### src/rtl/sum_gen_pkg.sv
// Shared constants and helpers for the mantissa sum generator and its prefix network.
// Used by sum_gen_pipe and, when SUM_GEN_LZC_EN is defined, by lzc32.
package sum_gen_pkg;

  localparam logic [7:0] KGP_K  = 8'h6B;
  localparam logic [7:0] KGP_P  = 8'h70;
  localparam logic [7:0] KGP_G  = 8'h67;
  localparam int         MANT_W = 32;
  localparam int         LZC_W  = 6;

  // A resolved prefix character may only be kill or generate; propagate means unresolved.
  function automatic logic kgp_is_resolved(input logic [7:0] ch);
    logic ok;
    case (ch)
      KGP_K:   ok = 1'b1;
      KGP_G:   ok = 1'b1;
      default: ok = 1'b0;
    endcase
    return ok;
  endfunction

endpackage

### src/rtl/sum_gen_pipe_lzc32.sv
// Combinational 32-bit leading-zero counter; an all-zero input yields 32.
// Instantiated by sum_gen_pipe only when SUM_GEN_LZC_EN is defined.
module lzc32
  import sum_gen_pkg::*;
(
  input  logic [31:0]      value,
  output logic [LZC_W-1:0] count
);

  // Scan upward so the most significant set bit is the last one to write the count.
  always_comb begin
    count = 6'd32;
    for (int i = 0; i < 32; i++) begin
      if (value[i]) begin
        count = 6'd31 - 6'(i);
      end else begin
        count = count;
      end
    end
  end

endmodule

### src/rtl/sum_gen_pipe.sv
// Two-stage pipelined sum generator sitting behind the parallel-prefix carry network.
// Define SUM_GEN_LZC_EN to produce the leading-zero count; otherwise lzc is tied to 0.
module sum_gen_pipe
  import sum_gen_pkg::*;
#(
  parameter int W = MANT_W
) (
  input  logic                 clk,
  input  logic                 rst,
  input  logic                 in_valid,
  output logic                 in_ready,
  input  logic [W-1:0]         a,
  input  logic [W-1:0]         b,
  input  logic                 cin,
  input  logic [W-1:0][7:0]    kgp,
  output logic                 out_valid,
  input  logic                 out_ready,
  output logic [W-1:0]         sum,
  output logic                 cout,
  output logic                 ovf,
  output logic                 zero,
  output logic                 bad_code,
  output logic [LZC_W-1:0]     lzc
);

  logic              s1_valid_r;
  logic [W-1:0]      a_r;
  logic [W-1:0]      b_r;
  logic              cin_r;
  logic [W-1:0][7:0] kgp_r;

  logic              out_load_s;
  logic              s1_load_s;
  logic              accept_s;

  logic [W-1:0]      carry_s;
  logic [W-1:0]      sum_s;
  logic              cout_s;
  logic              ovf_s;
  logic              zero_s;
  logic              bad_s;
  logic [LZC_W-1:0]  lzc_s;

  assign out_load_s = !out_valid || out_ready;
  assign s1_load_s  = !s1_valid_r || out_load_s;
  assign in_ready   = !rst && !(s1_valid_r && out_valid && !out_ready);
  assign accept_s   = in_valid && in_ready;

  // Stage 1: capture operands and the prefix vector.
  always_ff @(posedge clk) begin
    if (rst) begin
      s1_valid_r <= 1'b0;
      a_r        <= {W{1'b0}};
      b_r        <= {W{1'b0}};
      cin_r      <= 1'b0;
      kgp_r      <= {(W*8){1'b0}};
    end else if (s1_load_s) begin
      s1_valid_r <= accept_s;
      if (accept_s) begin
        a_r   <= a;
        b_r   <= b;
        cin_r <= cin;
        kgp_r <= kgp;
      end
    end
  end

  // Carries come straight from the resolved prefix characters of the bit below.
  always_comb begin
    carry_s    = {W{1'b0}};
    bad_s      = 1'b0;
    carry_s[0] = cin_r;
    for (int i = 1; i < W; i++) begin
      carry_s[i] = (kgp_r[i-1] == KGP_G);
    end
    for (int i = 0; i < W; i++) begin
      bad_s = bad_s | !kgp_is_resolved(kgp_r[i]);
    end
    sum_s  = a_r ^ b_r ^ carry_s;
    cout_s = (kgp_r[W-1] == KGP_G);
    ovf_s  = carry_s[W-1] ^ cout_s;
    zero_s = ~|sum_s;
  end

`ifdef SUM_GEN_LZC_EN
  lzc32 u_lzc (
    .value (sum_s),
    .count (lzc_s)
  );
`else
  assign lzc_s = {LZC_W{1'b0}};
`endif

  // Output stage: results are held while the consumer stalls.
  always_ff @(posedge clk) begin
    if (rst) begin
      out_valid <= 1'b0;
      sum       <= {W{1'b0}};
      cout      <= 1'b0;
      ovf       <= 1'b0;
      zero      <= 1'b0;
      bad_code  <= 1'b0;
      lzc       <= {LZC_W{1'b0}};
    end else if (out_load_s) begin
      out_valid <= s1_valid_r;
      if (s1_valid_r) begin
        sum      <= sum_s;
        cout     <= cout_s;
        ovf      <= ovf_s;
        zero     <= zero_s;
        bad_code <= bad_s;
        lzc      <= lzc_s;
      end
    end
  end

endmodule

### config.mk
export PLATFORM = ihp-sg13g2
export DESIGN_NAME = sum_gen_pipe
export DESIGN_NICKNAME = d
export VERILOG_FILES = /design/src/rtl/sum_gen_pkg.sv /design/src/rtl/sum_gen_pipe_lzc32.sv /design/src/rtl/sum_gen_pipe.sv
export SDC_FILE = /design/constraint.sdc
export NUM_CORES = 1
export LEC_CHECK = 0
export BUFFER_PORTS_ARGS = -buffer_cell sg13g2_buf_4
export CORE_ASPECT_RATIO = 0.8
export CORE_UTILIZATION = 45
export DETAILED_ROUTE_END_ITERATION = 10
export HOLD_SLACK_MARGIN = 0.03
export PLACE_DENSITY_LB_ADDON = 0.3
export SLEW_MARGIN = 10
export SYNTH_ARGS = -nofsm -noshare
export SYNTH_HDL_FRONTEND = slang
export SYNTH_SLANG_ARGS = --single-unit
### constraint.sdc
create_clock -name clk -period 0.96 [get_ports clk]
set_input_delay 0.144 -clock clk [delete_from_list [all_inputs] [get_ports clk]]
set_output_delay 0.144 -clock clk [all_outputs]
set_load 0.05 [all_outputs]
==> results_dict.tcl, run 1 <==
set metrics [dict create \
    synth_top_area_share_pct 54.1 \
    synthSimpleGateAreaFrac_pct 24.7 \
    routabilityCongestion 0.569 \
    worst_setup_path_class "flop to flop" \
    track_usage_pct 15.6 \
    top_cells_by_area_in_the_synthesized_netlist "sg13g2_dfrbpq_1 54%, sg13g2_nand2b_1 12%, sg13g2_nand2_1 9.3%" \
    reg2reg_depth 7 \
    floorplan.die.height_um 275 \
    timing.final.max_slew_violations 0 \
    fanout_violations 0 \
    worst_slack_ns -0.551 \
    grt_setup_unrepaired "yes" \
    p_clk_share_pct 31.5 \
    layout.nets 3987 \
    worst_hold_startpoint "kgp[36]" \
    synth_top_area_cell "sg13g2_dfrbpq_1" \
    maxcap_viol_count 0 \
    worst_clock_skew_ns 0.00788 \
    timing.final.crit_period_ns 1.51 \
    tritoncts.num_buffers 54 \
    clock_tree_from_tritoncts "built" \
    total_switching_power_mw 8.28 \
    achievable_clock_frequency_mhz 662 \
    leakagePower_nw 1520 \
    arrival_ns 1.66 \
    synth_comb_area_leader "simple AND/OR/NAND/NOR gates" \
    final_antenna_net_count 0 \
    min_delay_path_depth 3 \
    critPathCaptureType "flop" \
    power_report.internal_total_mw 34.4 \
    dp.cells 3166 \
    final.setup.tns_ns -72.23 \
    drc_violations_left 0 \
    hold_viol_final 0 \
    yosysSeqAreaShare_pct 54.1 \
    synth_ff_type "sg13g2_dfrbpq_1" \
    antenna_found_initial 0 \
    power.switching_fraction_pct 19.4 \
    grt_start_max_net_pins 9 \
    globalRoute.totalOverflow 0 \
    clock_sink_count 359 \
    post_route_total_power_mw 42.7 \
    core_um2 71400 \
    grt_pass1_vias 20592 \
    floorplan.die.width_um 335 \
    vias 21772 \
    worst_skew_pair.late_latency_ns 0.28 \
    cp_data_required_time_ns 1.11 \
    r2r_slack_ns -0.55 \
    synth_seq_cells 359 \
    p_per_area_nw_per_um2 708 \
    timing.rr.end "bad_code" \
    syn2layout_area_growth_pct 85.5 \
    dpl.hpwl_mm 66.5 \
    design.portCount 369 \
    post_synth_num_cell_types 30 \
    synth_compound_area_share_pct 10.5 \
    final_min_period_over_clock_period_pct 157 \
    detailedPlace.worstSlack_ns -0.507 \
    timing.slew.headroom_pct 88.4 \
    synth_mux_area_share_pct 0 \
    share_of_layout_cells_above_drive_strength_1_pct 28.8 \
    min-delay-path-class "primary input to flop" \
    post_synth_instance_area_um2 32500 \
    drt_wl_cell_um 33.9 \
    finalNonFillerCells 3664 \
    worst_slew_pin_slew_ns 0.290 \
    htree_levels 3 \
    share_comb_of_total_power_pct 17.1 \
    kind_of_launch_point_of_the_worst_setup_path "flop" \
    postSynthCellCount 1892 \
    drt_pass1_iterations 5 \
    power.ir.vdd_worst_mv 14.9 \
    synthXorXnorAreaFrac_pct 3.66 \
    drt-vias-per-instance 5.94 \
    drt_first_iter_violations 2202 \
    share_seq_of_total_power_pct 51.3 \
    syn_avg_cell_area_um2 17.2 \
    insertedDiodeCount 0 \
    fillers 1984 \
    clkTransAtPathRegs_ns 0.02 \
    violated_checks "setup timing" \
    critical_path.reg2reg.startpoint "kgp_r[108]" \
    grt_pass1_wl_mm 165 \
    port-buffer-count 362 \
    initial_utilization_pct 45.5 \
    tap-cell-count 0 \
    setup_viol_count_final 357 \
    timing.critical_path.fanout_max 2 \
    drt_wl_total_mm 124 \
    row_count 63 \
    clk_root_buffer_cell "sg13g2_buf_16" \
    yosysWarningCount 1 \
    die-area_um2 92300 \
    outcome "complete, but fails checks" \
    min_to "kgp_r[36]" \
    clock_path_buffers 3 \
]
-- metal layers --
metal | global-route usage, % | wire length (µm) | up-vias
Metal4 | 1.70 | 13700 | 8
Metal2 | 43.4 | 67900 | 10537
Metal5 | 0 | 10 | -
Metal3 | 19.9 | 42800 | 1510
Metal1 | - | - | 9717
-- how the worst max path moves through the flow --
stage            endpoint  slack [ns]        from
2_1_floorplan  kgp_r[250]       -0.28   out_valid
6_report         bad_code       -0.55  kgp_r[108]
4_1_cts          bad_code       -0.47  kgp_r[108]
3_5_place_dp     bad_code       -0.51  kgp_r[111]
3_3_place_gp         zero       -0.50  kgp_r[132]
5_1_grt              zero       -0.65  kgp_r[163]
-- logic make-up (layout without fill, tap and decap cells) --
| kind of cell | count (synthesis) | count (layout) |
|---|---|---|
| compound gates | 368 | 368 |
| xor+xnor | 82 | 82 |
| buf+inv | 129 | 1538 |
| flops | 359 | 359 |
| other cells | 2 | 365 |
| simple gates | 952 | 952 |
-- critical path, cell delays in order, from the launching register on --
cell,delay (ns)
sg13g2_dfrbpq_2,0.18
sg13g2_nand2b_2,0.13
sg13g2_buf_1,0.11
sg13g2_nor3_2,0.27
sg13g2_nand4_1,0.29
sg13g2_or3_1,0.22
sg13g2_nor4_2,0.10
sg13g2_a221oi_1,0.09
-- final cells by class --
cell class	instances	area, µm²	area share, %
repair buffers	1477	23200	38.6
flip-flops and latches	359	17600	29.3
multi-input cells	1402	14100	23.4
tie cells	365	2650	4.40
clock buffers	57	2590	4.29
inverters	3	18.1	0.0301
clock inverters	1	5.44	0.00904
-- state kept, by name, indices dropped and copies added (netlist names) --
signal	cells
bad_code	1
out_valid	1
cout	1
zero	1
kgp_r	256
cin_r	1
b_r	32
s1_valid_r	1
sum	32
a_r	32
ovf	1
-- metrics by stage --
| step | hold slack [ns] | area, µm² | utilization, % |
|---|---|---|---|
| finish | 0.0765 | 60200 | 84.3 |
| global route | 0.0413 | 60200 | 84.3 |
| CTS | 0.0306 | 58100 | 81.3 |
| detailed placement | 0.295 | 44500 | 62.3 |
| global placement | 0.289 | 44500 | 62.3 |
| floorplan | 0.239 | 35500 | - |
-- power by group through the flow --
| stage | sequential, mW | combinational (mW) | clock (mW) |
|---|---|---|---|
| global route | 22.0 | 7.67 | 13.9 |
| finish | 21.9 | 7.31 | 13.5 |
| global placement | 21.9 | 4.12 | 0 |
| floorplan | 22.0 | 2.05 | 0 |
| CTS | 21.8 | 6.31 | 13.2 |
| detailed placement | 21.9 | 4.21 | 0 |
-- cell usage after synthesis (6+ instances only) --
| cell type | count |
|---|---|
| sg13g2_o21ai_1 | 321 |
| sg13g2_nor3_1 | 34 |
| sg13g2_dfrbpq_1 | 359 |
| sg13g2_buf_2 | 29 |
| sg13g2_a221oi_1 | 6 |
| sg13g2_nand2_1 | 417 |
| sg13g2_nand4_1 | 12 |
| sg13g2_a21oi_1 | 35 |
| sg13g2_nand2b_1 | 429 |
| sg13g2_xnor2_1 | 73 |
| sg13g2_xor2_1 | 9 |
| sg13g2_nor4_1 | 41 |
| sg13g2_buf_8 | 20 |
| sg13g2_buf_16 | 25 |
| sg13g2_nor2_1 | 7 |
| sg13g2_buf_1 | 49 |
-- cell usage in the layout, fill, tap and decap left out, drive strengths merged --
cell type and count:
nor3 34, nand2b 429, and4 1, tielo 6, nand4 12, or3 2, xor2 9, nand3b 1
a21o 5, buf 1223, dfrbpq 359, nand3 2, a21oi 36, and2 1, nand2 417, nor2b 3
inv 4, xnor2 73, tiehi 359, a221oi 6, nor2 7, nor4 43, dlygate4sd3 311, o21ai 321
-- what timing repair did --
action,CTS,global route
pin swaps,216,151
setup buffers,95,99
hold endpoints to repair,310,1
resized for setup,559,294
hold buffers,310,1
endpoints found under the setup margin,357,358
Note: power is estimated with default switching activity, not from simulation.
==> run 2: changes to the inputs <==
--- a/config.mk
+++ b/config.mk
@@ -9,8 +9,8 @@
 export CORE_ASPECT_RATIO = 0.8
 export CORE_UTILIZATION = 45
 export DETAILED_ROUTE_END_ITERATION = 10
-export HOLD_SLACK_MARGIN = 0.03
 export PLACE_DENSITY_LB_ADDON = 0.3
+export SETUP_SLACK_MARGIN = 0.02
 export SLEW_MARGIN = 10
 export SYNTH_ARGS = -nofsm -noshare
 export SYNTH_HDL_FRONTEND = slang
==> results_dict.tcl, run 2 (synthesized netlist as in run 1, its figures left out) <==
set metrics [dict create \
    violated_checks "setup timing" \
    drc_violations_left 0 \
    setup_viol_count_final 354 \
    kind_of_launch_point_of_the_worst_setup_path "flop" \
    p_per_area_nw_per_um2 725 \
    power.ir.vdd_worst_mv 25.6 \
    antenna_found_initial 0 \
    post_route_total_power_mw 41.9 \
    maxcap_viol_count 0 \
    arrival_ns 1.63 \
    initial_utilization_pct 45.5 \
    die-area_um2 92300 \
    outcome "complete, but fails checks" \
    design.portCount 369 \
    grt_start_max_net_pins 9 \
    track_usage_pct 13.7 \
    regMostFlops "kgp_r" \
    floorplan.die.height_um 275 \
    floorplan.die.width_um 335 \
    timing.final.max_slew_violations 0 \
    routabilityCongestion 0.569 \
    htree_levels 3 \
    drt_wl_total_mm 108 \
    globalRoute.totalOverflow 0 \
    critPathCaptureType "flop" \
    timing.slew.headroom_pct 87.5 \
    insertedDiodeCount 0 \
    clock_path_buffers 3 \
    clkTransAtPathRegs_ns 0.03 \
    fanout_violations 0 \
    syn2layout_area_growth_pct 77.9 \
    timing.critical_path.fanout_max 2 \
    drt_wl_cell_um 30.6 \
    clk_root_buffer_cell "sg13g2_buf_16" \
    hold_viol_final 0 \
    final_antenna_net_count 0 \
    layout.nets 3841 \
    clock_tree_from_tritoncts "built" \
    worst_slew_pin_slew_ns 0.314 \
    worst_skew_pair.late_latency_ns 0.28 \
    vias 19769 \
    layout_common_cells "526 x sg13g2_buf_1, 394 x sg13g2_nand2b_1, 372 x sg13g2_buf_4" \
    timing.final.crit_period_ns 1.49 \
    grt_setup_unrepaired "yes" \
    final.setup.tns_ns -56.10 \
    worst_slack_ns -0.531 \
    row_count 63 \
    grt_pass1_wl_mm 147 \
    worst_clock_skew_ns 0.00745 \
    tritoncts.num_buffers 54 \
    drt-vias-per-instance 5.62 \
    drt_first_iter_violations 1621 \
    cp_data_required_time_ns 1.10 \
    core_um2 71400 \
    leakagePower_nw 1600 \
    fillers 2206 \
    port-buffer-count 362 \
    layout_commonest_cell "sg13g2_buf_1" \
    drt_pass1_iterations 5 \
    final_min_period_over_clock_period_pct 155 \
    flip_flop_count_of_the_largest_register_all_copies_and_words_added 256 \
    achievable_clock_frequency_mhz 671 \
    min-delay-path-class "primary input to flop" \
    tap-cell-count 0 \
    share_of_layout_cells_above_drive_strength_1_pct 31.5 \
    clock_sink_count 359 \
    worst_setup_path_class "flop to flop" \
    dpl.hpwl_mm 66.5 \
    grt_pass1_vias 19242 \
]
[run 2: cell count changes in the layout (fill, tap and decap cells not counted), moves of 10 or more]
cell,delta
sg13g2_dlygate4sd3_1,-145
sg13g2_nand2_1,-41
sg13g2_nand2b_1,-14
sg13g2_nand2_2,+41
sg13g2_nand2b_2,+14
sg13g2_buf_16,-10
[run 2: path summary, 6_finish.rpt]
kind,start,to,slack (ns),cells after the start
worst max-delay path,kgp_r[208],zero,-0.53,7
worst min-delay path,kgp[87],kgp_r[87],0.03,3
worst max register to register,kgp_r[208],zero,-0.53,7
worst min register to register,zero,zero,0.30,2
[run 2: area by class of cell]
class	count	area, µm²	area share [%]
Clock buffer	57	2590	4.47
Clock inverter	1	5.44	0.00942
Inverter	3	16.3	0.0283
Multi-Input combinational cell	1402	14300	24.8
Sequential cell	359	17600	30.5
Tie cell	365	2650	4.58
Timing Repair Buffer	1331	20500	35.6
[run 2: power by group]
group | internal, mW | switching, mW | total (mW)
Sequential | 21.5 | 0.403 | 21.9
Combinational | 3.92 | 2.80 | 6.72
Clock | 8.64 | 4.66 | 13.3
Total | 34.0 | 7.87 | 41.9
[run 2: worst max-delay path, cell delays in order (launching register included)]
cell and delay, ns:
sg13g2_dfrbpq_1 0.20, sg13g2_nand2b_1 0.11, sg13g2_nor4_2 0.20, sg13g2_xnor2_1 0.18, sg13g2_nor4_2 0.20, sg13g2_buf_2 0.13
sg13g2_nand4_1 0.21, sg13g2_o21ai_1 0.13
[run 2: routing by layer]
layer	track usage, %	routed length [µm]
Metal2	37.1	60600
Metal3	18.7	39600
Metal4	0.945	7480
Metal5	0	28
[run 2: metrics by stage]
step / hold WS, ns / cell area (µm²) / instances / utilization, % / setup slack (ns)
final: 0.0338 / 57800 / 3518 / 80.9 / -0.531
after global routing: 0.000788 / 57800 / 3518 / 80.9 / -0.677
after CTS: 0.000198 / 55700 / 3460 / 78.0 / -0.473
after detailed placement: 0.295 / 44500 / 3166 / 62.3 / -0.507
after global placement: 0.289 / 44500 / 3162 / 62.3 / -0.497
after floorplan: 0.239 / 35500 / 2255 / - / -0.283
[run 2: what timing repair did]
action | CTS | global route
pin swaps | 227 | 187
setup buffers | 97 | 86
hold endpoints to repair | 163 | 3
setup endpoints to repair | 357 | 357
gates resized for setup | 565 | 308
hold buffers | 163 | 3
cloned | 0 | 0
==> run 3: changes to the inputs <==
--- a/config.mk
+++ b/config.mk
@@ -7,7 +7,7 @@
 export LEC_CHECK = 0
 export BUFFER_PORTS_ARGS = -buffer_cell sg13g2_buf_4
 export CORE_ASPECT_RATIO = 0.8
-export CORE_UTILIZATION = 45
+export CORE_UTILIZATION = 55
 export DETAILED_ROUTE_END_ITERATION = 10
 export PLACE_DENSITY_LB_ADDON = 0.3
 export SETUP_SLACK_MARGIN = 0.02
==> constraint.sdc (replaced) <==
create_clock -name clk -period 1.4 [get_ports clk]
set_input_delay 0.21 -clock clk [delete_from_list [all_inputs] [get_ports clk]]
set_output_delay 0.21 -clock clk [all_outputs]
set_load 0.05 [all_outputs]
==> results_dict.tcl, run 3 (synthesized netlist as in run 1, its figures left out) <==
set metrics [dict create \
    outcome "complete, no violations" \
    worst_skew_pair.late_latency_ns 0.33 \
    critical_path.reg2reg.startpoint "kgp_r[164]" \
    power.ir.vdd_worst_mv 16.4 \
    vias 14753 \
    min_to "b_r[15]" \
    postCtsHoldBufs 0 \
    drt_wl_cell_um 26.0 \
    clock_sink_count 359 \
    timing.critical_path.mode_cell "sg13g2_nor4_2" \
    antenna_found_initial 0 \
    drt_wl_total_mm 73.0 \
    insertedDiodeCount 0 \
    worst_setup_path_class "flop to flop" \
    timing.critical_path.fanout_max 2 \
    worst_slew_pin_slew_ns 0.306 \
    timing.slew.headroom_pct 87.8 \
    grt_setup_unrepaired "yes" \
    finalNonFillerCells 2804 \
    drt-vias-per-instance 5.26 \
    design.portCount 369 \
    htree_levels 3 \
    timing.final.crit_period_ns 1.38 \
    achievable_clock_frequency_mhz 723 \
    drt_pass1_iterations 5 \
    grt_pass1_wl_mm 109 \
    track_usage_pct 12.0 \
    clock_tree_from_tritoncts "built" \
    routabilityCongestion 0.553 \
    fanout_violations 0 \
    initial_utilization_pct 55.6 \
    path_delay_family "simple AND/OR/NAND/NOR gates" \
    row_count 57 \
    critical_path.max_stage_delay_ns 0.21 \
    tap-cell-count 0 \
    wp_buf_inv 1 \
    clock_path_buffers 3 \
    min_delay_path_depth 3 \
    grt_pass1_vias 15333 \
    dp.cells 2728 \
    leakagePower_nw 1290 \
    floorplan.die.width_um 307 \
    floorplan.die.height_um 252 \
    detailedPlace.worstSlack_ns -0.141 \
    layout_commonest_cell "sg13g2_nand2b_1" \
    die-area_um2 77400 \
    clkTransAtPathRegs_ns 0.03 \
    min-delay-path-class "primary input to flop" \
    fillers 2563 \
    arrival_ns 1.57 \
    final_min_period_over_clock_period_pct 98.8 \
    worst_clock_skew_ns 0.00860 \
    critical_path.slowest_cell "sg13g2_nor4_2" \
    tritoncts.num_buffers 54 \
    maxcap_viol_count 0 \
    drc_violations_left 0 \
    layout_common_cells "426 x sg13g2_nand2b_1, 415 x sg13g2_nand2_1, 365 x sg13g2_buf_4" \
    r2r_slack_ns 0.02 \
    grt_start_max_net_pins 9 \
    core_um2 58400 \
    regMostFlops "kgp_r" \
    timing.hold.ws_ns 0.0424 \
    flip_flop_count_of_the_largest_register_all_copies_and_words_added 256 \
    hold_viol_final 0 \
    port-buffer-count 362 \
    clk_root_buffer_cell "sg13g2_buf_8" \
    p_per_area_nw_per_um2 599 \
    worst_slack_ns 0.0166 \
    setup_viol_count_final 0 \
    timing.rr.end "zero" \
    timing.critical_path.cells "nand2b_1, nor4_2, xnor2_1, nor4_2, buf_2, nand4_1, o21ai_1" \
    share_of_layout_cells_above_drive_strength_1_pct 18.5 \
    reg2reg_depth 7 \
    worst_hold_startpoint "b[15]" \
    timing.final.max_slew_violations 0 \
    syn2layout_area_growth_pct 32.3 \
    kind_of_launch_point_of_the_worst_setup_path "flop" \
    globalRoute.totalOverflow 0 \
    cp_data_required_time_ns 1.59 \
    dpl.hpwl_mm 60.4 \
    layout.nets 3127 \
    final_antenna_net_count 0 \
    drt_first_iter_violations 725 \
    critPathCaptureType "flop" \
]
==> run 3: cell types whose count changed in the layout (fill, tap and decap cells not counted), moves of 32 or more <==
cell	delta
sg13g2_buf_1	-337
sg13g2_buf_16	-148
sg13g2_buf_8	-54
sg13g2_dlygate4sd3_1	-166
sg13g2_nand2_1	+276
sg13g2_nand2_2	-276
sg13g2_nand2b_1	+32
sg13g2_nand2b_2	-32
==> run 3: worst max path at each step <==
stage,from,cells past startpoint,slack [ns],to
finish,kgp_r[164],7,0.02,zero
global route,kgp_r[164],7,-0.11,zero
CTS,kgp_r[228],7,0.006,zero
detailed placement,kgp_r[156],7,-0.14,zero
global placement,kgp_r[164],7,-0.13,zero
floorplan,out_valid,8,0.04,kgp_r[250]
==> run 3: per-stage QoR <==
stage,setup TNS (ns),utilization (%),total power [mW],instance area (µm²)
2_1_floorplan,0,-,16.4,35100
3_3_place_gp,-0.154,68.7,17.3,40100
3_5_place_dp,-0.175,68.7,17.4,40200
4_1_cts,0,73.2,25.7,42800
5_1_grt,-0.170,73.5,26.4,43000
6_report,0,73.5,25.7,43000
==> run 3: area by class of cell <==
| cell class | instances | area [µm²] | area share [%] |
|---|---|---|---|
| multi-input combinational | 1402 | 12800 | 29.9 |
| tie | 365 | 2650 | 6.17 |
| sequential | 359 | 17600 | 41.0 |
| timing repair buffer | 617 | 7470 | 17.4 |
| clock buffer | 57 | 2390 | 5.56 |
| inverter | 3 | 16.3 | 0.0380 |
| clock inverter | 1 | 5.44 | 0.0127 |
==> run 3: repair_timing <==
| item | CTS | global route |
|---|---|---|
| resized for setup | 14 | 31 |
| setup buffers | 14 | 5 |
| endpoints found under the setup margin | 2 | 26 |
| cloned | 0 | 0 |
| pin swaps | 11 | 18 |
==> run 3: metal layers <==
metal | part of all wire [%] | up-vias | global-route usage [%] | wire [µm]
Metal1 | - | 7963 | - | -
Metal5 | 0 | - | 0 | 0
Metal4 | 2.6 | 0 | 0.266 | 1890
Metal3 | 43 | 272 | 19.0 | 31700
Metal2 | 54 | 6518 | 29.5 | 39400
==> run 3: power breakdown <==
| part | total (mW) | internal [mW] | switching [mW] |
|---|---|---|---|
| Combinational | 2.38 | 1.20 | 1.18 |
| Sequential | 15.0 | 14.7 | 0.269 |
| Clock | 8.36 | 5.43 | 2.93 |
| Total | 25.7 | 21.3 | 4.38 |
==> run 3: worst register-to-register path, stage delays in order (launching register included) <==
cell             delay (ns)
sg13g2_dfrbpq_1        0.17
sg13g2_nand2b_1        0.12
sg13g2_nor4_2          0.21
sg13g2_xnor2_1         0.16
sg13g2_nor4_2          0.17
sg13g2_buf_2           0.12
sg13g2_nand4_1         0.19
sg13g2_o21ai_1         0.13
